## src/rtl/sync_cond_pkg.sv

```systemverilog
// Shared defaults and helpers for the sync conditioner block.
package sync_cond_pkg;

  // Defaults sized for a 50 MHz system clock (20 ms measurement window).
  localparam int unsigned DEF_CHANNELS   = 2;
  localparam int unsigned DEF_WINDOW     = 1000000;
  localparam int unsigned DEF_CNT_W      = 20;
  localparam int unsigned DEF_FILTER_LEN = 8;
  localparam int unsigned DEF_HYST       = 2;

  // Outcome of comparing the high and low duty counters at a window end.
  typedef enum logic [1:0] {
    DEC_NONE = 2'd0,
    DEC_POS  = 2'd1,
    DEC_NEG  = 2'd2
  } decision_e;

  // Bits needed to hold values 0..value-1; never less than 1.
  function automatic int unsigned clog2(input int unsigned value);
    int unsigned r;
    r = 0;
    if (value > 1) begin
      for (int i = 0; i < 32; i++) begin
        if (((value - 1) >> i) != 0) r = i + 1;
      end
    end
    return (r == 0) ? 1 : r;
  endfunction

endpackage

```

## src/rtl/sync_channel.sv

```systemverilog
// One sync input: 2-FF synchroniser, stability filter, duty measurement,
// polarity decision with hysteresis and the normalised output register.
module sync_channel
  import sync_cond_pkg::*;
#(
  parameter int unsigned CNT_W      = DEF_CNT_W,
  parameter int unsigned FILTER_LEN = DEF_FILTER_LEN,
  parameter int unsigned HYST       = DEF_HYST
) (
  input  logic clk_i,
  input  logic rst_i,
  input  logic sync_i,
  input  logic win_end_i,
  output logic sync_o,
  output logic pol_o,
  output logic active_o,
  output logic pol_changed_o
);

  localparam int unsigned FLT_W  = clog2(FILTER_LEN + 1);
  localparam int unsigned HYST_W = clog2(HYST + 1);
  localparam logic [CNT_W-1:0] CNT_MAX = '1;

  logic sync1_q, sync2_q;
  logic f;      // filtered level this cycle
  logic f_nxt;  // filtered level next cycle

  // Two-flop synchroniser for the asynchronous input.
  always_ff @(posedge clk_i) begin
    if (rst_i) begin
      sync1_q <= 1'b0;
      sync2_q <= 1'b0;
    end else begin
      sync1_q <= sync_i;
      sync2_q <= sync1_q;
    end
  end

  generate
    if (FILTER_LEN == 0) begin : g_bypass
      assign f     = sync2_q;
      assign f_nxt = sync1_q;
    end else begin : g_filter
      logic             f_q, f_d;
      logic [FLT_W-1:0] flt_cnt_q, flt_cnt_d;

      // Accept a new level only after FILTER_LEN consecutive differing samples.
      always_comb begin
        f_d       = f_q;
        flt_cnt_d = '0;
        if (sync2_q != f_q) begin
          if (flt_cnt_q == FLT_W'(FILTER_LEN - 1)) f_d = sync2_q;
          else flt_cnt_d = flt_cnt_q + FLT_W'(1);
        end
      end

      // Filter state registers.
      always_ff @(posedge clk_i) begin
        if (rst_i) begin
          f_q       <= 1'b0;
          flt_cnt_q <= '0;
        end else begin
          f_q       <= f_d;
          flt_cnt_q <= flt_cnt_d;
        end
      end

      assign f     = f_q;
      assign f_nxt = f_d;
    end
  endgenerate

  logic [CNT_W-1:0]  hi_q, lo_q, hi_s, lo_s;
  logic              edge_q, edge_s;
  logic [HYST_W-1:0] hyst_q, hyst_d;
  logic              pol_q, pol_d;
  logic              active_q, pc_q, sync_q;
  logic              flip;
  logic              opposite, matching;
  decision_e         dec;

  // Counters including the current sample, so the window-end cycle counts in the closing window.
  always_comb begin
    hi_s = hi_q;
    lo_s = lo_q;
    if (f) begin
      if (hi_q != CNT_MAX) hi_s = hi_q + CNT_W'(1);
    end else begin
      if (lo_q != CNT_MAX) lo_s = lo_q + CNT_W'(1);
    end
  end

  assign edge_s = edge_q | (f_nxt != f);

  // Polarity decision: shorter level is the pulse; ties and idle windows decide nothing.
  always_comb begin
    dec = DEC_NONE;
    if (edge_s && (hi_s < lo_s)) dec = DEC_POS;
    else if (edge_s && (hi_s > lo_s)) dec = DEC_NEG;
  end

  assign opposite = ((dec == DEC_POS) && !pol_q) || ((dec == DEC_NEG) && pol_q);
  assign matching = (dec != DEC_NONE) && !opposite;

  // Hysteresis: HYST consecutive opposite decisions flip polarity.
  always_comb begin
    hyst_d = hyst_q;
    flip   = 1'b0;
    if (win_end_i) begin
      if (opposite) begin
        if (hyst_q == HYST_W'(HYST - 1)) begin
          flip   = 1'b1;
          hyst_d = '0;
        end else begin
          hyst_d = hyst_q + HYST_W'(1);
        end
      end else if (matching) begin
        hyst_d = '0;
      end
    end
  end

  assign pol_d = pol_q ^ flip;

  // Measurement, polarity and output registers; output uses the next polarity so a flip lands together.
  always_ff @(posedge clk_i) begin
    if (rst_i) begin
      hi_q     <= '0;
      lo_q     <= '0;
      edge_q   <= 1'b0;
      hyst_q   <= '0;
      pol_q    <= 1'b1;
      active_q <= 1'b0;
      pc_q     <= 1'b0;
      sync_q   <= 1'b0;
    end else begin
      if (win_end_i) begin
        hi_q     <= '0;
        lo_q     <= '0;
        edge_q   <= 1'b0;
        active_q <= edge_s;
      end else begin
        hi_q   <= hi_s;
        lo_q   <= lo_s;
        edge_q <= edge_s;
      end
      hyst_q <= hyst_d;
      pol_q  <= pol_d;
      pc_q   <= flip;
      sync_q <= f ^ ~pol_d;
    end
  end

  assign sync_o        = sync_q;
  assign pol_o         = pol_q;
  assign active_o      = active_q;
  assign pol_changed_o = pc_q;

endmodule

```

## src/rtl/sync_conditioner.sv

```systemverilog
// Multi-channel sync polarity normaliser: shared measurement window plus
// one independent conditioning channel per sync input.
module sync_conditioner
  import sync_cond_pkg::*;
#(
  parameter int unsigned CHANNELS   = DEF_CHANNELS,
  parameter int unsigned WINDOW     = DEF_WINDOW,
  parameter int unsigned CNT_W      = DEF_CNT_W,
  parameter int unsigned FILTER_LEN = DEF_FILTER_LEN,
  parameter int unsigned HYST       = DEF_HYST
) (
  input  logic                clk_50mhz_in,
  input  logic                reset_in,
  input  logic [CHANNELS-1:0] sync_in,
  output logic [CHANNELS-1:0] sync_out,
  output logic [CHANNELS-1:0] sync_out_x,
  output logic [CHANNELS-1:0] positive_polarity_out,
  output logic [CHANNELS-1:0] active_out,
  output logic [CHANNELS-1:0] polarity_changed
);

  localparam int unsigned WIN_W = clog2(WINDOW);

  logic [WIN_W-1:0] win_q, win_d;
  logic             win_end;

  assign win_end = (win_q == WIN_W'(WINDOW - 1));

  // Window counter wraps 0..WINDOW-1.
  always_comb begin
    win_d = win_end ? '0 : win_q + WIN_W'(1);
  end

  // Window counter register; reset restarts the window.
  always_ff @(posedge clk_50mhz_in) begin
    if (reset_in) win_q <= '0;
    else          win_q <= win_d;
  end

  generate
    for (genvar c = 0; c < CHANNELS; c++) begin : g_ch
      sync_channel #(
        .CNT_W      (CNT_W),
        .FILTER_LEN (FILTER_LEN),
        .HYST       (HYST)
      ) u_ch (
        .clk_i         (clk_50mhz_in),
        .rst_i         (reset_in),
        .sync_i        (sync_in[c]),
        .win_end_i     (win_end),
        .sync_o        (sync_out[c]),
        .pol_o         (positive_polarity_out[c]),
        .active_o      (active_out[c]),
        .pol_changed_o (polarity_changed[c])
      );
    end
  endgenerate

  assign sync_out_x = ~sync_out;

endmodule

```

## config.mk

```make
export PLATFORM = asap7
export DESIGN_NAME = sync_conditioner
export DESIGN_NICKNAME = d
export VERILOG_FILES = /design/src/rtl/sync_cond_pkg.sv /design/src/rtl/sync_channel.sv /design/src/rtl/sync_conditioner.sv
export SDC_FILE = /design/constraint.sdc
export NUM_CORES = 1
export LEC_CHECK = 0
export BUFFER_PORTS_ARGS = -buffer_cell BUFx2_ASAP7_75t_R
export CAP_MARGIN = 15
export CORE_MARGIN = 1
export CORE_UTILIZATION = 57
export CORNER = TC
export DETAILED_ROUTE_END_ITERATION = 10
export PLACE_DENSITY = 0.78
export RECOVER_POWER = 25
export SLEW_MARGIN = 15
export SYNTH_ARGS = -nofsm -noshare
export SYNTH_HDL_FRONTEND = slang
export SYNTH_SLANG_ARGS = --single-unit
```

## constraint.sdc

```tcl
# times in ps, capacitances in fF
create_clock -name clk_50mhz_in -period 510 [get_ports clk_50mhz_in]
set_input_delay 76.5 -clock clk_50mhz_in [delete_from_list [all_inputs] [get_ports clk_50mhz_in]]
set_output_delay 76.5 -clock clk_50mhz_in [all_outputs]
set_load 0.5 [all_outputs]
```

## asap7_excerpts/config.mk

```make
# Excerpt of asap7/config.mk
# A value set with ?= is a default, which the design's own settings replace.
export DONT_USE_CELLS          = *x1p*_ASAP7* *xp*_ASAP7*
export DONT_USE_CELLS          += SDF* ICG*
export IO_PLACER_H             ?= M4
export IO_PLACER_V             ?= M5
export MIN_ROUTING_LAYER       ?= M2
export MIN_CLK_ROUTING_LAYER   ?= M4
export MAX_ROUTING_LAYER       ?= M7
```

## asap7_excerpts/tech.lef

```lef
# Excerpt of asap7/lef/asap7_tech_1x_201209.lef
LAYER M2
  TYPE ROUTING ;
  DIRECTION HORIZONTAL ;
  WIDTH 0.018 ;
  PITCH 0.045 0.036 ;
END M2
LAYER M3
  TYPE ROUTING ;
  DIRECTION VERTICAL ;
  PITCH 0.036 ;
  WIDTH 0.018 ;
END M3
LAYER M4
  TYPE ROUTING ;
  DIRECTION HORIZONTAL ;
  PITCH 0.048 ;
  WIDTH 0.024 ;
END M4
LAYER M5
  TYPE ROUTING ;
  DIRECTION VERTICAL ;
  PITCH 0.048 ;
  WIDTH 0.024 ;
END M5
LAYER M6
  TYPE ROUTING ;
  DIRECTION HORIZONTAL ;
  PITCH 0.064 ;
  WIDTH 0.032 ;
END M6
LAYER M7
  TYPE ROUTING ;
  DIRECTION VERTICAL ;
  PITCH 0.064 ;
  WIDTH 0.032 ;
  TYPE ROUTING ;
  DIRECTION VERTICAL ;
END M7
# Excerpt of asap7/lef/asap7sc7p5t_28_R_1x_220121a.lef
SITE asap7sc7p5t
  CLASS CORE ;
  SIZE 0.054 BY 0.270 ;
END asap7sc7p5t
```

## asap7_excerpts/setRC.tcl

```tcl
# Excerpt of asap7/setRC.tcl
# kohm/um and fF/um, for estimates until the routed wires are extracted.
set_layer_rc -layer M2 -resistance 4.62311E-02 -capacitance 1.84542E-01
set_layer_rc -layer M3 -resistance 3.63251E-02 -capacitance 1.53955E-01
set_layer_rc -layer M4 -resistance 2.03083E-02 -capacitance 1.89434E-01
set_layer_rc -layer M5 -resistance 1.93005E-02 -capacitance 1.71593E-01
set_layer_rc -layer M6 -resistance 1.18619E-02 -capacitance 1.76146E-01
set_layer_rc -layer M7 -resistance 1.25311E-02 -capacitance 1.47030E-01
set_wire_rc -signal -resistance 3.23151E-02 -capacitance 1.73323E-01
set_wire_rc -clock -resistance 5.13971E-02 -capacitance 1.44549E-01
```

## asap7_excerpts/cells.lib

```liberty
/* An excerpt, not the whole library; the values are those that the flow read. It holds, for a
   selection of cell families, the type with the most instances after synthesis of the first run.
   Some cells of the worst setup path after layout of the first run are included. Some of that
   path's arcs have their delay table, in full. Of an arc's conditions, only those that set its
   delay on the path are kept. The other tables are samples, cut to their first index points. All
   files have the units and conditions of the first. Other cells, attributes and tables are omitted.
   */
/* asap7/lib/NLDM/asap7sc7p5t_AO_RVT_TT_nldm_211120.lib.gz */
library (asap7sc7p5t_AO_RVT_TT_nldm_211120) {
  delay_model : table_lookup;
  capacitive_load_unit (1,ff);
  leakage_power_unit : "1pW";
  time_unit : "1ps";
  voltage_unit : "1V";
  nom_temperature : 25;
  nom_voltage : 0.7;
  operating_conditions (PVT_0P7V_25C) {
    process : 1;
    temperature : 25;
    voltage : 0.7;
  }
  lu_table_template (delay_template_7x7_x1) {
    variable_1 : input_net_transition;
    variable_2 : total_output_net_capacitance;
  }
  cell (AO31x2_ASAP7_75t_R) {
    area : 0.23328;
    pin (Y) {
      direction : output;
      function : "(A1 * A2 * A3) + (B)";
      max_capacitance : 92.16;
      timing () {
        related_pin : "B";
        timing_sense : positive_unate;
        timing_type : combinational;
        when : "(A1 * A2 * !A3)";
        cell_fall (delay_template_7x7_x1) {
          index_1 ("5, 10, 20, 40, 80, 160, 320");
          index_2 ("1.44, 2.88, 5.76, 11.52, 23.04, 46.08, 92.16");
          values ( \
            "19.6971, 22.7866, 28.0769, 37.7846, 56.6536, 94.1697, 169.031", \
            "21.2355, 24.3222, 29.609, 39.3205, 58.1913, 95.6987, 170.573", \
            "24.5099, 27.5614, 32.8447, 42.5675, 61.4427, 98.947, 173.825", \
            "30.0059, 33.1622, 38.4905, 48.2849, 67.1467, 104.651, 179.539", \
            "37.2534, 40.4915, 45.8532, 55.7515, 74.934, 112.481, 187.332", \
            "46.4913, 49.9737, 55.6013, 65.536, 84.5554, 122.335, 197.378", \
            "56.9417, 60.9477, 67.0097, 77.1048, 95.9955, 133.603, 208.747" \
          );
        }
      }
    }
    pin (A1) {
      direction : input;
      capacitance : 1.10756;
      rise_capacitance : 1.09548;
      fall_capacitance : 1.10756;
    }
    pin (A2) {
      direction : input;
      capacitance : 1.03094;
      rise_capacitance : 1.03094;
      fall_capacitance : 1.02899;
    }
    pin (A3) {
      direction : input;
      capacitance : 1.02065;
      rise_capacitance : 1.02065;
      fall_capacitance : 1.01781;
    }
    pin (B) {
      direction : input;
      capacitance : 0.911775;
      rise_capacitance : 0.911775;
      fall_capacitance : 0.910546;
    }
  }
}
/* asap7/lib/NLDM/asap7sc7p5t_INVBUF_RVT_TT_nldm_220122.lib.gz */
library (asap7sc7p5t_INVBUF_RVT_TT_nldm_211120) {
  cell (INVx1_ASAP7_75t_R) {
    area : 0.04374;
    leakage_power () {
      value : 51.1588;
    }
    pin (Y) {
      direction : output;
      function : "!A";
      max_capacitance : 46.08;
    }
    pin (A) {
      direction : input;
      capacitance : 0.619928;
      rise_capacitance : 0.619928;
      fall_capacitance : 0.619647;
    }
  }
}
/* asap7/lib/NLDM/asap7sc7p5t_OA_RVT_TT_nldm_211120.lib.gz */
library (asap7sc7p5t_OA_RVT_TT_nldm_211120) {
  lu_table_template (delay_template_7x7_x1) {
    variable_1 : input_net_transition;
    variable_2 : total_output_net_capacitance;
  }
  cell (OA31x2_ASAP7_75t_R) {
    area : 0.2187;
    pin (Y) {
      direction : output;
      function : "(A1 * B1) + (A2 * B1) + (A3 * B1)";
      max_capacitance : 92.16;
      timing () {
        related_pin : "A1";
        timing_sense : positive_unate;
        timing_type : combinational;
        cell_fall (delay_template_7x7_x1) {
          index_1 ("5, 10, 20, 40, 80, 160, 320");
          index_2 ("1.44, 2.88, 5.76, 11.52, 23.04, 46.08, 92.16");
          values ( \
            "24.3715, 27.9134, 33.7239, 43.8603, 62.9406, 100.468, 175.314", \
            "25.5428, 29.086, 34.9003, 45.0631, 64.1225, 101.648, 176.495", \
            "27.5738, 31.1064, 36.925, 47.0747, 66.1592, 103.678, 178.527", \
            "31.0092, 34.6143, 40.5033, 50.7221, 69.6559, 107.182, 182.02", \
            "35.7742, 39.5231, 45.6034, 55.977, 75.1984, 112.774, 187.59", \
            "42.3209, 46.3476, 52.7289, 63.3555, 82.7643, 120.439, 195.324", \
            "50.1912, 54.6894, 61.642, 72.7263, 92.3976, 130.247, 205.246" \
          );
        }
      }
    }
    pin (A1) {
      direction : input;
      capacitance : 0.881756;
      rise_capacitance : 0.865563;
      fall_capacitance : 0.881756;
    }
    pin (A2) {
      direction : input;
      capacitance : 0.886317;
      rise_capacitance : 0.871746;
      fall_capacitance : 0.886317;
    }
    pin (A3) {
      direction : input;
      capacitance : 1.06364;
      rise_capacitance : 1.06364;
      fall_capacitance : 1.06217;
    }
    pin (B1) {
      direction : input;
      capacitance : 0.5018;
      rise_capacitance : 0.5018;
      fall_capacitance : 0.494049;
    }
  }
}
/* asap7/lib/NLDM/asap7sc7p5t_SEQ_RVT_TT_nldm_220123.lib */
library (asap7sc7p5t_SEQ_RVT_TT_nldm_220123) {
  power_lut_template (passive_power_template_7x1) {
    variable_1 : input_transition_time;
  }
  cell (DFFHQNx1_ASAP7_75t_R) {
    area : 0.2916;
    leakage_power () {
      value : 229.737;
    }
    pin (QN) {
      direction : output;
      function : "IQN";
      max_capacitance : 46.08;
    }
    pin (CLK) {
      direction : input;
      capacitance : 0.474736;
      rise_capacitance : 0.474467;
      fall_capacitance : 0.474736;
      internal_power () {
        when : "(!D * !QN)";
        fall_power (passive_power_template_7x1) {
          index_1 ("5, 10, 20");
          values ( \
            "0.573837, 0.570405, 0.564506" \
          );
        }
      }
    }
    pin (D) {
      direction : input;
      capacitance : 0.558822;
      rise_capacitance : 0.558822;
      fall_capacitance : 0.555706;
    }
    ff (IQN,IQNN) {
      clocked_on : "CLK";
      next_state : "!D";
    }
  }
}
/* asap7/lib/NLDM/asap7sc7p5t_SIMPLE_RVT_TT_nldm_211120.lib.gz */
library (asap7sc7p5t_SIMPLE_RVT_TT_nldm_211120) {
  lu_table_template (delay_template_7x7_x1) {
    variable_1 : input_net_transition;
    variable_2 : total_output_net_capacitance;
  }
  cell (AND2x2_ASAP7_75t_R) {
    area : 0.08748;
    leakage_power () {
      value : 149.786;
    }
    pin (Y) {
      direction : output;
      function : "(A * B)";
      max_capacitance : 92.16;
      timing () {
        related_pin : "B";
        timing_sense : positive_unate;
        timing_type : combinational;
        cell_fall (delay_template_7x7_x1) {
          index_1 ("5, 10, 20, 40, 80, 160, 320");
          index_2 ("1.44, 2.88, 5.76, 11.52, 23.04, 46.08, 92.16");
          values ( \
            "19.0076, 22.1021, 27.4, 37.0981, 55.9564, 93.4625, 168.359", \
            "20.6979, 23.8095, 29.1045, 38.8141, 57.6798, 95.1968, 170.106", \
            "24.3725, 27.4639, 32.7735, 42.4365, 61.305, 98.8263, 173.737", \
            "30.8326, 34.0313, 39.3245, 49.0644, 67.8802, 105.382, 180.273", \
            "39.9316, 43.3393, 48.9381, 58.8166, 77.7734, 115.191, 190.062", \
            "52.7046, 56.5145, 62.5248, 72.6568, 91.5942, 129.17, 203.843", \
            "70.514, 74.9035, 81.5415, 92.181, 111.274, 148.692, 223.792" \
          );
        }
      }
    }
    pin (A) {
      direction : input;
      capacitance : 0.483326;
      rise_capacitance : 0.483326;
      fall_capacitance : 0.470103;
    }
    pin (B) {
      direction : input;
      capacitance : 0.526322;
      rise_capacitance : 0.526025;
      fall_capacitance : 0.526322;
    }
  }
  cell (NOR2x1_ASAP7_75t_R) {
    area : 0.08748;
    leakage_power () {
      value : 82.0628;
    }
    pin (Y) {
      direction : output;
      function : "(!A * !B)";
      max_capacitance : 46.08;
    }
    pin (A) {
      direction : input;
      capacitance : 1.00136;
      rise_capacitance : 0.963743;
      fall_capacitance : 1.00136;
    }
    pin (B) {
      direction : input;
      capacitance : 1.01718;
      rise_capacitance : 1.01718;
      fall_capacitance : 1.01471;
    }
  }
  cell (OR3x1_ASAP7_75t_R) {
    area : 0.08748;
    leakage_power () {
      value : 98.7865;
    }
    pin (Y) {
      direction : output;
      function : "(A) + (B) + (C)";
      max_capacitance : 46.08;
    }
    pin (A) {
      direction : input;
      capacitance : 0.591509;
      rise_capacitance : 0.591509;
      fall_capacitance : 0.589412;
    }
    pin (B) {
      direction : input;
      capacitance : 0.553062;
      rise_capacitance : 0.541743;
      fall_capacitance : 0.553062;
    }
    pin (C) {
      direction : input;
      capacitance : 0.553348;
      rise_capacitance : 0.540973;
      fall_capacitance : 0.553348;
    }
  }
}
```

* Word level (Yosys, flattened, before mapping)
Index checks and enable logic that the tools add are counted.
** Storage, ports and cells
- Input port bits :: 4
- Output and inout bits :: 10
- Word-level logic and storage cells :: 119
- Register bits after elaboration :: 128
** Operators by class
- $add $sub $neg :: 9
- Reductions and logical operators :: 25
- Bitwise logic cells :: 11
- Magnitude comparators :: 4
- Eq/ne operators :: 17
- Muxes and demuxes :: 28
** Operators by type and width (count)
- $mux 20 :: 8
- $add 20x1->20 const B :: 5
- $ne 20x20->1 const B :: 4
- $gt 20x20->1 :: 2
- $lt 20x20->1 :: 2
- $eq 20x20->1 const B :: 1
- $mux 2 :: 10
- $logic_and 1x1->1 :: 10
- $mux 1 :: 10
- $add 4x1->4 const B :: 2
- $eq 2x1->1 const B :: 4
- $eq 4x3->1 const B :: 2
- $reduce_bool 2->1 :: 4
- $reduce_or 3->1 :: 2
- $add 2x1->2 const B :: 2
- $eq 2x2->1 const B :: 2
- $logic_not 1->1 :: 4
- $ne 1x1->1 :: 4
- $not 1->1 :: 4
- $reduce_and 2->1 :: 2
- $xor 1x1->1 :: 4
- $logic_or 1x1->1 :: 2
- $not 2->2 :: 1
- $or 1x1->1 :: 2
- $reduce_or 2->1 :: 1

* Logic depth before layout (Yosys ltp)
Gate-level depths: netlist of the first run.
- Depth in word-level cells :: 16
- Mapped depth :: 14
- Mapped depth without buffers :: 12

* By module
From an unflattened synthesis of the first run, not the netlist that was laid out.
** Unflattened totals
- Cells, all modules :: 909
- Area, all modules :: 117.354 um2
** Modules (own cells, without submodules)
- sync_channel :: cells each 409, instances 2, area an instance 52.357 um2, seq. area each 15.746 um2
- sync_conditioner :: cells each 91, instances 1, area an instance 12.641 um2, seq. area each 5.832 um2

* Worst setup path before layout of the first run
No wires, ideal clock.
- Kind :: register to register
- Start :: register g_ch[1].u_ch.hi_q[1]
- End :: register g_ch[1].u_ch.pol_q
- Library setup time :: 20.8 ps
- Data arrival time :: 493.2 ps
- Cell stages (with the launch flop) :: 14
- Path slack :: -4.0 ps
- Period minus slack after synthesis :: 514.0 ps
- Path buffers :: 1
- Data required time :: 489.2 ps
- Cells stage by stage :: DFFHQNx1 OR5x1 BUFx6f OR3x2 OR4x1 OA21x2 XNOR2x1 OR3x1 AO211x2 OA211x2 OA211x2 AO21x2 AND3x1 OAI21x1
** Between the ends
- Longest elaborated chain between the ends :: 13
- Elaborated cells on any way between the ends :: 18
- Those cells by class :: add/sub: 1; order compare: 2; eq/ne: 3; mux: 6; bitwise: 1; reduce/logical: 5
** Ends and longest elaborated chain
- start: declaration :: RTL line sync_channel.sv:73 : logic [CNT_W-1:0] hi_q, lo_q, hi_s, lo_s;
- start signal: assignment :: RTL line sync_channel.sv:143 : hi_q <= hi_s;
- $add 20x1->20 / $ne 20x20->1 (equally long branches) :: RTL line sync_channel.sv:87 : if (hi_q != CNT_MAX) hi_s = hi_q + CNT_W'(1);
- $mux 20 :: RTL line sync_channel.sv:87
- $mux 20 (*) :: RTL line sync_channel.sv:86 : if (f) begin
- $gt 20x20->1 :: RTL line sync_channel.sv:99 : else if (edge_s && (hi_s > lo_s)) dec = DEC_NEG;
- $logic_and 1x1->1 :: RTL line sync_channel.sv:99
- $mux 2 :: RTL line sync_channel.sv:99
- $mux 2 (*) :: RTL line sync_channel.sv:98 : if (edge_s && (hi_s < lo_s)) dec = DEC_POS;
- $eq 2x1->1 / $eq 2x2->1 (equally long branches) :: RTL line sync_channel.sv:102 : assign opposite = ((dec == DEC_POS) && !pol_q) || ((dec == DEC_NEG) && pol_q);
- $logic_and 1x1->1 :: RTL line sync_channel.sv:102
- $logic_or 1x1->1 (*) :: RTL line sync_channel.sv:102
- $mux 1 (*) :: RTL line sync_channel.sv:110 : if (opposite) begin
- $mux 1 (*) :: RTL line sync_channel.sv:109 : if (win_end_i) begin
- $xor 1x1->1 (*) :: RTL line sync_channel.sv:123 : assign pol_d = pol_q ^ flip;
- end signal: assignment :: RTL line sync_channel.sv:148 : pol_q <= pol_d;
- end: declaration :: RTL line sync_channel.sv:76 : logic pol_q, pol_d;
Every way passes the cells marked *; elsewhere a longest branch is shown, timed or not.
A chain may end at the register's enable or synchronous reset.

* Worst setup path after layout of the first run
- Start :: register g_ch[1].u_ch.lo_q[4]
- End :: register g_ch[1].u_ch.sync_q
** Between the ends
- Longest elaborated chain between the ends :: 15
- Elaborated cells on any way between the ends :: 20
- Those cells by class :: add/sub: 1; order compare: 2; eq/ne: 3; mux: 6; bitwise: 3; reduce/logical: 5
** Ends and longest elaborated chain
- start: declaration :: RTL line sync_channel.sv:73
- start signal: assignment :: RTL line sync_channel.sv:144 : lo_q <= lo_s;
- $add 20x1->20 / $ne 20x20->1 (equally long branches) :: RTL line sync_channel.sv:89 : if (lo_q != CNT_MAX) lo_s = lo_q + CNT_W'(1);
- $mux 20 :: RTL line sync_channel.sv:89
- $mux 20 (*) :: RTL line sync_channel.sv:86
- $gt 20x20->1 :: RTL line sync_channel.sv:99
- $logic_and 1x1->1 :: RTL line sync_channel.sv:99
- $mux 2 :: RTL line sync_channel.sv:99
- $mux 2 (*) :: RTL line sync_channel.sv:98
- $eq 2x1->1 / $eq 2x2->1 (equally long branches) :: RTL line sync_channel.sv:102
- $logic_and 1x1->1 :: RTL line sync_channel.sv:102
- $logic_or 1x1->1 (*) :: RTL line sync_channel.sv:102
- $mux 1 (*) :: RTL line sync_channel.sv:110
- $mux 1 (*) :: RTL line sync_channel.sv:109
- $xor 1x1->1 (*) :: RTL line sync_channel.sv:123
- $not 1->1 (*) :: RTL line sync_channel.sv:150 : sync_q <= f ^ ~pol_d;
- $xor 1x1->1 (*) :: RTL line sync_channel.sv:150
- end signal: assignment :: RTL line sync_channel.sv:150
- end: declaration :: RTL line sync_channel.sv:77 : logic active_q, pc_q, sync_q;
Marked as above.

* Cells and area after synthesis of the first run, for the excerpt's cell types
** Instances and area
- DFFHQNx1 :: count 128, area 37.325 um2
- AND2x2 :: count 88, area 7.698 um2
- OR3x1 :: count 67, area 5.861 um2
- NOR2x1 :: count 62, area 5.424 um2
- INVx1 :: count 56, area 2.449 um2
- AO31x2 :: count 7, area 1.633 um2
- OA31x2 :: count 5, area 1.094 um2
- types not in the excerpt (37) :: count 504, area 56.935 um2
- all cells :: count 917, area 118.419 um2

* Slew, load and delay along the final worst setup path of the first run
Extracted parasitics: loads include the wires, and delays are computed at the effective capacitance, not at the whole load.
** Launch
- Kind :: register to register
- Clock arrival at the launching flip-flop :: 84.0 ps
** Arc by arc
- DFFHQNx1 :: arc CLK to QN, edge in and out rise to fall, wire delay to the input 0.0 ps, input slew 17.5 ps, output load 1.45 fF, arc delay 54.8 ps, output arrival 138.9 ps
- OR5x1 :: arc D to Y, edge in and out fall to fall, wire delay to the input 0.1 ps, input slew 25.0 ps, output load 4.81 fF, arc delay 67.9 ps, output arrival 206.9 ps
- BUFx3 :: arc A to Y, edge in and out fall to fall, wire delay to the input 1.1 ps, input slew 47.4 ps, output load 4.65 fF, arc delay 34.4 ps, output arrival 242.5 ps
- OR5x1 :: arc A to Y, edge in and out fall to fall, wire delay to the input 0.4 ps, input slew 16.9 ps, output load 1.69 fF, arc delay 44.8 ps, output arrival 287.7 ps
- XNOR2x1 :: arc A to Y, edge in and out fall to fall, wire delay to the input 0.1 ps, input slew 23.8 ps, output load 1.43 fF, arc delay 25.9 ps, output arrival 313.7 ps
- OA211x2 :: arc B to Y, edge in and out fall to fall, wire delay to the input 0.1 ps, input slew 15.9 ps, output load 2.46 fF, arc delay 41.5 ps, output arrival 355.3 ps
- AO31x2 :: arc B to Y, edge in and out fall to fall, wire delay to the input 0.4 ps, input slew 19.2 ps, output load 0.69 fF, arc delay 22.7 ps, output arrival 378.3 ps
- AO221x1 :: arc C to Y, edge in and out fall to fall, wire delay to the input 0.1 ps, input slew 7.1 ps, output load 0.77 fF, arc delay 30.1 ps, output arrival 408.5 ps
- OR4x1 :: arc C to Y, edge in and out fall to fall, wire delay to the input 0.1 ps, input slew 12.5 ps, output load 2.80 fF, arc delay 47.5 ps, output arrival 456.1 ps
- OA31x2 :: arc A1 to Y, edge in and out fall to fall, wire delay to the input 0.6 ps, input slew 29.1 ps, output load 1.32 fF, arc delay 28.8 ps, output arrival 485.6 ps
- AND2x2 :: arc B to Y, edge in and out fall to fall, wire delay to the input 0.1 ps, input slew 12.9 ps, output load 0.71 fF, arc delay 20.2 ps, output arrival 505.8 ps
- AO21x2 :: arc A2 to Y, edge in and out fall to fall, wire delay to the input 0.1 ps, input slew 8.0 ps, output load 5.23 fF, arc delay 32.2 ps, output arrival 538.1 ps
- AND3x1 :: arc C to Y, edge in and out fall to fall, wire delay to the input 0.6 ps, input slew 25.1 ps, output load 0.65 fF, arc delay 21.6 ps, output arrival 560.2 ps
- OA21x2 :: arc A2 to Y, edge in and out fall to fall, wire delay to the input 0.0 ps, input slew 8.2 ps, output load 0.59 fF, arc delay 22.6 ps, output arrival 582.9 ps
** End of the path
- Data arrival time :: 582.9 ps
- Data required time :: 586.8 ps
- Path slack :: 3.9 ps

==> summary.txt, run 1 <==
Outcome
  • Outcome: complete, no violations

STA
  • Max-slew headroom: 65.32%
  • Hold Slack: 7.171 ps
  • Final Hold Vio Count: 0
  • Worst slew pin tran: 111.0 ps
  • Setup repair after global routing missed its margin: true
  • Fmax: 1976 MHz
  • Crit share post-route: 99.23%
  • Worst Skew: 7.515 ps
  • Fin crit period: 506.1 ps
  • Slew Limit Fails: 0
  • Final Setup Violations: 0

Critical path
  • Max Fanout on Critical Path: 6
  • Crit path capture type: flip-flop
  • CP delay by family, top: simple AND/OR/NAND/NOR gates
  • Reg-to-reg startpoint: g_ch[1].u_ch.lo_q[4]$_SDFF_PP0_
  • WP data required: 587 ps
  • R2R Setup Slk: 4 ps
  • CP max stage delay: 68 ps
  • CP Launch Type: flip-flop
  • Setup CP Type: reg2reg
  • Worst r2r path cells: 13
  • Buffers and inverters on the worst path: 1
  • Arrival @ worst endpoint: 583 ps
  • Crit path launch: g_ch[1].u_ch.lo_q[4]$_SDFF_PP0_
  • Worst reg2reg endpoint: g_ch[1].u_ch.sync_o$_SDFF_PP0_
  • Critical Path, Cell by Cell: OR5x1 -> BUFx3 -> OR5x1 -> XNOR2x1 -> OA211x2 -> AO31x2 -> AO221x1 -> OR4x1 -> OA31x2 -> AND2x2 -> AO21x2 -> AND3x1 -> OA21x2
  • Crit path top cell by count: OR5x1
  • Crit-path slowest cell: OR5x1

Clock network
  • Htree depth: 4
  • Clock Latency Late Sink: 87 ps
  • Num CTS Buffers: 17
  • CTS Root Cell: BUFx4
  • Max Root-Sink Buffers: 2
  • Sink Count: 128
  • Clock transition at path regs: 19 ps
  • TritonCTS clock tree: done

Power
  • Psw: 180.7 uW
  • Combinational Power Share: 5.7%
  • P_int: 479.6 uW
  • LEAKAGE: 0.1495 uW
  • Tot Pwr: 660.4 uW
  • Net Sw Frac: 27.36%
  • Peak supply drop: 3.288 mV
  • PwrDens: 4791 mW/mm2
  • Flop pwr share: 45.8%
  • Clock share of power: 48.5%

Floorplanning
  • Core area: 205.5 um2
  • Die ar.: 269.4 um2
  • Die Y: 16.41 um
  • Rows: 53
  • Initial Utilization: 57.61%
  • I/O pin total: 14
  • Die W: 16.41 um

Cells and area
  • Fillers: 1010
  • Multi-input gate area: 76.38 um2
  • FF+latch area: 37.34 um2
  • Antenna cell count: 0
  • P&R area growth vs syn: 16.40%
  • Nets: 1029
  • Share of layout cells above drive strength 1: 43.06%

Drt
  • DRC: 0
  • Post-DRT Antenna Nets: 0
  • Vias per cell: 7.656
  • Final wirelength: 2231 um
  • First-iteration detailed-routing DRC count: 218
  • Wirelength per Cell: 1.950 um
  • First drt pass iteration count: 4
  • Vias: 8758

Yosys
  • Yosys warning count: 1
  • Seq/Total Area, Yosys: 31.52%
  • Synth Area per Inst: 0.1291 um2
  • Flops & latches, synth: 128
  • Cells after synthesis: 917
  • Area share of the largest cell type after synthesis: 31.52%
  • Synth area leader: DFFHQNx1
  • Ys async rst share: 0%
  • Synth top cells by count: DFFHQNx1 (128), AND2x2 (88), OR3x1 (67)
  • Main area contributors after synthesis: DFFHQNx1 (32%), AND2x2 (6.5%), OR3x1 (4.9%)
  • Primary FF master, synth: DFFHQNx1
  • Syn Nets: 921
  • Distinct cells, synth: 44
  • Mapped Area: 118.4 um2
  • Top-count cell post-synth: DFFHQNx1

Global routing
  • GRT Overall Usage: 10.21%
  • First-pass GRT wire length: 3597 um
  • Grt total ovfl: 0
  • Largest net degree at the start of global routing: 41
  • Vias in the first global route: 7834

Placed design
  • HPWL Detailed: 1661 um
  • I/O Buffers: 13
  • GP Congestion: 0.6058

Min path
  • Hold Path End: g_ch[1].u_ch.sync1_q$_SDFF_PP0_
  • WHS Path Cells: 2
  • Worst Hold Launch: sync_in[1]
  • Worst hold path type: in2reg

Job
  • Max Cap Viol: 0
-- state kept, by name (all words and copies together), names as in the netlist --
signal,cells
win_q,20
g_ch.u_ch.g_filter.flt_cnt_q,8
g_ch.u_ch.sync2_q,2
g_ch.u_ch.pol_changed_o,2
g_ch.u_ch.sync1_q,2
g_ch.u_ch.hyst_q,4
g_ch.u_ch.edge_q,2
g_ch.u_ch.f,2
g_ch.u_ch.sync_o,2
g_ch.u_ch.pol_o,2
g_ch.u_ch.lo_q,40
g_ch.u_ch.active_o,2
g_ch.u_ch.hi_q,40
-- power by group through the flow --
stage               Combinational, uW  Sequential (uW)  Clock, uW
floorplan                        30.5              313          0
detailed placement               36.1              313          0
CTS                              36.8              302        323
finish                           37.8              302        321
global route                     39.3              302        334
global placement                 36.0              313          0
-- placed cells by master, fill, tap and decap left out, types with 18 or more instances in the layout --
cell type  instances
OR2x2             38
OR4x1             31
NAND2x1           39
OA211x2           21
BUFx3            112
OR3x1             66
NOR3x1            18
AND4x1            18
AO21x1            33
XNOR2x2           30
OA21x2            42
XOR2x2            26
INVx1             55
AND2x2            87
DFFHQNx1         127
AND3x1            46
OAI21x1           30
NOR2x1            59
-- per-layer routing --
metal  vias to the layer above  wire length, um  track usage [%]
M1                        3468                -                -
M2                        4792              856            23.12
M3                         466             1163            21.91
M4                          32              180            2.333
M5                           0               31            1.884
M6                           0                0                0
M7                           -                0                0
-- how the worst max path moves through the flow --
stage | to | slack, ps | cells past startpoint
floorplan | g_ch[1].u_ch.pol_o$_SDFF_PP1_ | -0.2 | 14
CTS | g_ch[1].u_ch.hyst_q[0]$_SDFFE_PP0P_ | -0.02 | 13
global placement | g_ch[1].u_ch.hyst_q[0]$_SDFFE_PP0P_ | 1 | 13
finish | g_ch[1].u_ch.sync_o$_SDFF_PP0_ | 4 | 13
global route | g_ch[1].u_ch.pol_o$_SDFF_PP1_ | -6 | 13
detailed placement | g_ch[1].u_ch.hyst_q[0]$_SDFFE_PP0P_ | -3 | 13
-- repair_timing --
item,4_1_cts,5_1_grt
setup buffers,1,18
hold buffers,0,0
pin swaps,3,28
setup endpoints to repair,5,8
gates resized for setup,2,13
gates cloned,0,0
-- through the flow --
stage	TNS (ps)	setup WS, ps	area (um2)	cells	utilization [%]
after floorplan	-0.1908	-0.1908	118.4	917	-
after global routing	-19.56	-6.117	137.8	1144	67.06
after CTS	-0.02159	-0.02159	135.4	1126	65.89
final	0	3.912	137.8	1144	67.06
after global placement	0	1.134	127.9	1093	62.21
after detailed placement	-7.541	-3.250	127.9	1093	62.21
-- logic make-up (layout without fill, tap and decap cells) --
family	after synthesis	count (layout)	share of synthesized area, %
compound gates	192	192	20.12
simple gates	435	435	34.76
flops	128	128	31.52
fa+ha+maj	7	7	0.7880
xor+xnor	60	60	8.175
buf+inv	95	216	4.642
-- cell type report --
class	instances	area share, %
inverters	56	1.788
multi-input cells	694	55.42
well taps	106	2.242
clock inverters	15	2.962
flip-flops and latches	128	27.09
repair buffers	128	8.060
clock buffers	17	2.443
Power figures use the tool's default switching activity.
==> run 2: changes to the inputs <==
--- a/config.mk
+++ b/config.mk
@@ -7,7 +7,7 @@
 export LEC_CHECK = 0
 export BUFFER_PORTS_ARGS = -buffer_cell BUFx2_ASAP7_75t_R
 export CAP_MARGIN = 15
-export CORE_MARGIN = 1
+export CORE_MARGIN = 1.2
 export CORE_UTILIZATION = 57
 export CORNER = TC
 export DETAILED_ROUTE_END_ITERATION = 10
==> summary.txt, run 2 (synthesis gave the netlist of run 1 again) <==
Power
  • PwrDens: 4849 mW/mm2 (+1.2%)
  • LEAKAGE: 0.1528 uW (+2.2%)
  • P_int: 482.6 uW (+0.63%)
  • Net Sw Frac: 28.09% (+0.73 points)
  • Peak supply drop: 2.621 mV (-20%)
  • Tot Pwr: 671.3 uW (+1.6%)
  • Clock share of power: 49.4% (+0.9 points)
  • Flop pwr share: 45.0% (-0.8 points)
  • Combinational Power Share: 5.6% (about the same)
  • Psw: 188.6 uW (+4.3%)

STA
  • Final Setup Violations: 0 (unchanged)
  • Worst Skew: 7.013 ps (-0.5022 ps)
  • Fin crit period: 503.4 ps (-2.710 ps)
  • Final WS setup: 6.622 ps (+2.710 ps)
  • Final Hold Vio Count: 0 (unchanged)
  • Max-slew headroom: 63.24% (-2.1 points)
  • Fmax: 1987 MHz (+0.54%)
  • Worst slew pin tran: 117.6 ps (+6.656 ps)
  • Crit share post-route: 98.70% (-0.53 points)
  • Setup TNS: 0 ps (unchanged)
  • Slew Limit Fails: 0 (unchanged)
  • Setup repair after global routing missed its margin: true

Drt
  • Final wirelength: 2283 um (+2.3%)
  • Post-DRT Antenna Nets: 0 (unchanged)
  • Wirelength per Cell: 1.975 um (+1.3%)
  • First-iteration detailed-routing DRC count: 145 (-33%)
  • Vias: 8836 (+0.89%)
  • First drt pass iteration count: 4 (unchanged)
  • Vias per cell: 7.644 (-0.16%)
  • DRC: 0 (unchanged)

Global routing
  • GRT Overall Usage: 9.783% (-0.42 points)
  • First-pass GRT wire length: 3666 um (+1.9%)
  • Vias in the first global route: 8000 (+2.1%)
  • Largest net degree at the start of global routing: 50 (+22%)
  • Grt total ovfl: 0 (unchanged)

Cells and area
  • Commonest non-fill, non-tap cell in the layout: DFFHQNx1
  • Nets: 1043 (+1.4%)
  • Final Util: 68.65% (+1.6 points)
  • Share of layout cells above drive strength 1: 43.25% (+0.19 points)
  • Multi-input gate area: 75.85 um2 (-0.71%)
  • Antenna cell count: 0 (unchanged)
  • Fillers: 975 (-3.5%)
  • Most frequent cells in the layout: DFFHQNx1 (127), BUFx3 (122), AND2x2 (88)
  • FF+latch area: 37.34 um2 (unchanged)
  • P&R area growth vs syn: 16.92%
  • Top flop regs: g_ch.u_ch.hi_q x40, g_ch.u_ch.lo_q x40, win_q x20

Clock network
  • Htree depth: 4 (unchanged)
  • TritonCTS clock tree: done
  • Clock Latency Late Sink: 87 ps (about the same)
  • Hold_buf cts: 0 (unchanged)
  • Max Root-Sink Buffers: 2 (unchanged)
  • Clock transition at path regs: 19 ps (about the same)
  • CTS Root Cell: BUFx4
  • Sink Count: 128 (unchanged)
  • Num CTS Buffers: 17 (unchanged)

Floorplanning
  • Die W: 16.81 um (+2.4%)
  • Die ar.: 282.7 um2 (+4.9%)
  • Initial Utilization: 58.72% (+1.1 points)
  • Core area: 201.7 um2 (-1.9%)
  • Rows: 52 (-1.9%)
  • Die Y: 16.81 um (+2.4%)
  • I/O pin total: 14 (unchanged)

Critical path
  • Crit path capture type: flip-flop
  • Setup CP Type: reg2reg
  • Max Fanout on Critical Path: 6 (unchanged)
  • CP Launch Type: flip-flop
  • Arrival @ worst endpoint: 572 ps (-11 ps)
  • WP data required: 578 ps (-9 ps)

Placed design
  • Setup WS pre-CTS: -8.413 ps (-5.163 ps)
  • GP Congestion: 0.5885 (-2.9%)
  • I/O Buffers: 13 (unchanged)
  • HPWL Detailed: 1668 um (+0.45%)

Outcome
  • Outcome: complete, no violations

Job
  • Max Cap Viol: 0 (unchanged)

Min path
  • Worst hold path type: in2reg
==> run 2: worst paths after layout <==
check	startpoint	end	slack, ps	cells after the start
setup reg to reg	g_ch[1].u_ch.lo_q[4]$_SDFF_PP0_	g_ch[1].u_ch.pol_o$_SDFF_PP1_	7	13
hold reg to reg	g_ch[0].u_ch.sync1_q$_SDFF_PP0_	g_ch[0].u_ch.sync2_q$_SDFF_PP0_	49	1
hold / removal	sync_in[0]	g_ch[0].u_ch.sync1_q$_SDFF_PP0_	8	2
setup / recovery	g_ch[1].u_ch.lo_q[4]$_SDFF_PP0_	g_ch[1].u_ch.pol_o$_SDFF_PP1_	7	13
==> run 2: what timing repair did <==
action,CTS,global route
cloned,0,0
pin swaps,9,21
setup buffers,7,11
resized for setup,1,7
hold endpoints to repair,0,0
setup endpoints to repair,4,7
==> run 2: per-stage QoR <==
step | cell area (um2) | cells | hold WS [ps]
2_1_floorplan | 118.4 | 917 | 48.86
3_3_place_gp | 129.4 | 1107 | 49.18
3_5_place_dp | 129.4 | 1107 | 49.67
4_1_cts | 137.4 | 1146 | 6.066
5_1_grt | 138.5 | 1156 | 3.472
6_report | 138.5 | 1156 | 7.758
==> run 2: area by class of cell <==
cell class              count  area share, %
flip-flops and latches    128          26.97
clock inverters            15          2.885
clock buffers              17          2.433
multi-input cells         694          54.78
repair buffers            142          8.972
inverters                  56          1.769
well taps                 104          2.190
==> run 2: per-layer routing <==
layer	wire length, um	global-route usage [%]
M5	36	2.141
M2	911	23.49
M6	0	0
M3	1129	19.67
M7	0	0
M4	206	2.093
==> run 2: power groups by stage <==
stage                     registers (uW)  logic, uW  clock network, uW
after global routing                 301       39.2                344
after detailed placement             313       37.1                  0
after floorplan                      313       30.5                  0
after CTS                            302       38.2                334
after global placement               313       36.9                  0
final                                302       37.6                332
==> run 2: worst max-delay path, stage by stage, from the launching register on <==
cell and delay [ps]:
DFFHQNx1 57, OR5x1 66, BUFx3 31, NOR2x1 13
AND5x1 43, XNOR2x2 44, OA21x2 26, OR3x1 34
AO211x2 26, OA211x2 38, OA211x2 39, AO21x2 35
AND3x1 22, OAI21x1 11
==> run 3: changes to the inputs <==
--- a/config.mk
+++ b/config.mk
@@ -13,6 +13,7 @@
 export DETAILED_ROUTE_END_ITERATION = 10
 export PLACE_DENSITY = 0.78
 export RECOVER_POWER = 25
+export SETUP_SLACK_MARGIN = 15.0
 export SLEW_MARGIN = 15
 export SYNTH_ARGS = -nofsm -noshare
 export SYNTH_HDL_FRONTEND = slang
==> constraint.sdc (replaced) <==
# times in ps, capacitances in fF
create_clock -name clk_50mhz_in -period 430 [get_ports clk_50mhz_in]
set_input_delay 64.5 -clock clk_50mhz_in [delete_from_list [all_inputs] [get_ports clk_50mhz_in]]
set_output_delay 64.5 -clock clk_50mhz_in [all_outputs]
set_load 0.5 [all_outputs]
==> summary.txt, run 3 (synthesis gave the netlist of run 1 again) <==
Cells and area
  • Nets: 1185 (+14%)
  • Antenna cell count: 0 (unchanged)
  • Final std cells w/o fill: 1298 (+12%)
  • Commonest non-fill, non-tap cell in the layout: BUFx3
  • P&R area growth vs syn: 27.54%
  • Share of layout cells above drive strength 1: 49.75% (+6.5 points)
  • Most frequent cells in the layout: BUFx3 (250), DFFHQNx1 (128), AND2x2 (88)
  • Fin area: 151.0 um2 (+9.1%)
  • Top flop regs: g_ch.u_ch.hi_q x40, g_ch.u_ch.lo_q x40, win_q x20

Floorplanning
  • Die Y: 16.81 um (unchanged)
  • Die ar.: 282.7 um2 (unchanged)
  • Initial Utilization: 58.72% (unchanged)
  • Die W: 16.81 um (unchanged)
  • Rows: 52 (unchanged)
  • I/O pin total: 14 (unchanged)
  • Core area: 201.7 um2 (unchanged)

Critical path
  • R2R Setup Slk: -75 ps (-82 ps)
  • Arrival @ worst endpoint: 583 ps (+12 ps)
  • Worst r2r path cells: 13 (unchanged)
  • CP Launch Type: flip-flop
  • Worst reg2reg endpoint: g_ch[1].u_ch.hyst_q[0]$_SDFFE_PP0P_
  • Max Fanout on Critical Path: 6 (unchanged)
  • WP data required: 508 ps (-70 ps)
  • Setup CP Type: reg2reg
  • Crit path capture type: flip-flop
  • Crit path launch: g_ch[1].u_ch.lo_q[5]$_SDFF_PP0_
  • Reg-to-reg startpoint: g_ch[1].u_ch.lo_q[5]$_SDFF_PP0_

Clock network
  • TritonCTS clock tree: done
  • Htree depth: 4 (unchanged)
  • Clock Latency Late Sink: 87 ps (about the same)
  • Max Root-Sink Buffers: 2 (unchanged)
  • Num CTS Buffers: 17 (unchanged)
  • CTS Root Cell: BUFx4
  • Clock transition at path regs: 18 ps (about the same)
  • Sink Count: 128 (unchanged)

Job
  • Max Cap Viol: 0 (unchanged)

Global routing
  • M3 global-route usage: 23.98% (+4.3 points)
  • GR M4 Demand/Resource: 2.328% (+0.24 points)
  • First-pass GRT wire length: 4019 um (+9.6%)
  • M2 Use GR: 23.61% (+0.12 points)
  • Grt total ovfl: 0 (unchanged)
  • Vias in the first global route: 8810 (+10%)
  • Grt peak-use layer: M3
  • GRT Overall Usage: 10.74% (+0.95 points)
  • Largest net degree at the start of global routing: 56 (+12%)

Placed design
  • Placed cell areas: 142.2 um2 (+9.9%)
  • I/O Buffers: 13 (unchanged)
  • Placed Cells: 1245 (+12%)
  • HPWL Detailed: 1820 um (+9.1%)
  • GP Congestion: 0.5822 (-1.1%)
  • Setup WS pre-CTS: -73.49 ps (-65.08 ps)

Drt
  • Wirelength per Cell: 1.901 um (-3.7%)
  • Final wirelength: 2468 um (+8.1%)
  • DRC: 0 (unchanged)
  • Vias per cell: 7.270 (-4.9%)
  • Vias: 9437 (+6.8%)
  • First drt pass iteration count: 4 (unchanged)
  • Post-DRT Antenna Nets: 0 (unchanged)
  • First-iteration detailed-routing DRC count: 190 (+31%)

Min path
  • Worst Hold Launch: reset_in
  • Worst hold path type: in2reg
  • Hold Path End: g_ch[0].u_ch.sync2_q$_SDFF_PP0_
  • WHS Path Cells: 2 (unchanged)

STA
  • Fmax: 1980 MHz (-0.34%)
  • Crit share post-route: 117.5% (+19 points)
  • Setup TNS: -646.3 ps (-646.3 ps)
  • Fin crit period: 505.1 ps (+1.718 ps)
  • Slew Limit Fails: 0 (unchanged)
  • Final Setup Violations: 10 (+10)
  • Worst Skew: 7.949 ps (+0.9355 ps)
  • Worst slew pin tran: 110.9 ps (-6.682 ps)
  • Setup repair after global routing missed its margin: true
  • Max-slew headroom: 65.33% (+2.1 points)
  • Final Hold Vio Count: 0 (unchanged)
  • Hold Slack: 7.138 ps (-0.6205 ps)
  • Final WS setup: -75.10 ps (-81.72 ps)

Outcome
  • Outcome: finished, violations left
  • Failing checks: setup timing

Power
  • Peak supply drop: 3.329 mV (+27%)
  • LEAKAGE: 0.1821 uW (+19%)
  • PwrDens: 5314 mW/mm2 (+9.6%)
[run 3: cell count changes in the layout (fill, tap and decap cells not counted), sizes merged]
cell	delta
BUF	+142
CKINVDC	-1
INV	+1
[run 3: worst max-delay path: stages (launching register included)]
cell,delay (ps)
DFFHQNx1,53
OR5x1,65
BUFx3,30
NOR2x1,13
AND5x1,45
XNOR2x2,42
OA21x2,25
OR3x1,37
AO211x2,26
OA211x2,38
OA211x2,40
AO21x2,36
AND3x1,21
OA21x2,23
[run 3: how the worst max path moves through the flow]
stage                                                     end  slack, ps  depth (start not counted)
after floorplan                 g_ch[1].u_ch.pol_o$_SDFF_PP1_        -80                         14
after global placement         g_ch[1].u_ch.sync_o$_SDFF_PP0_        -72                         13
after detailed placement       g_ch[1].u_ch.sync_o$_SDFF_PP0_        -73                         13
after CTS                 g_ch[1].u_ch.hyst_q[0]$_SDFFE_PP0P_        -66                         13
after global routing            g_ch[1].u_ch.pol_o$_SDFF_PP1_        -82                         14
final                     g_ch[1].u_ch.hyst_q[0]$_SDFFE_PP0P_        -75                         13
[run 3: through the flow]
step | total power, uW | utilization [%]
after floorplan | 407.2 | -
after global placement | 419.0 | 70.49
after detailed placement | 419.4 | 70.49
after CTS | 804.0 | 74.64
after global routing | 818.1 | 74.89
final | 802.6 | 74.89
[run 3: routing by layer]
metal / up-vias / wire length, um
M2: 5132 / 925
M3: 491 / 1319
M5: 0 / 33
M4: 31 / 190
M6: 0 / 0
M1: 3783 / -
M7: - / 0
[run 3: cell type report]
class                           count  area, um2
Multi-Input combinational cell    694      75.66
Fill cell                         905      50.64
Sequential cell                   128      37.32
Timing Repair Buffer              284      25.44
Clock inverter                     15      3.762
Clock buffer                       17      3.368
Tap cell                          104      3.033
Inverter                           56      2.449
[run 3: power breakdown]
part | internal [uW] | switching (uW)
Sequential | 356 | 1.79
Clock | 194 | 199
Combinational | 27.5 | 24.8
Total | 577 | 225
[run 3: repair_timing]
item / CTS / global route
setup buffers: 12 / 7
hold buffers: 2 / 0
gates resized for setup: 3 / 1
endpoints found under the hold margin: 2 / 0
pin swaps: 21 / 18
setup endpoints to repair: 14 / 14
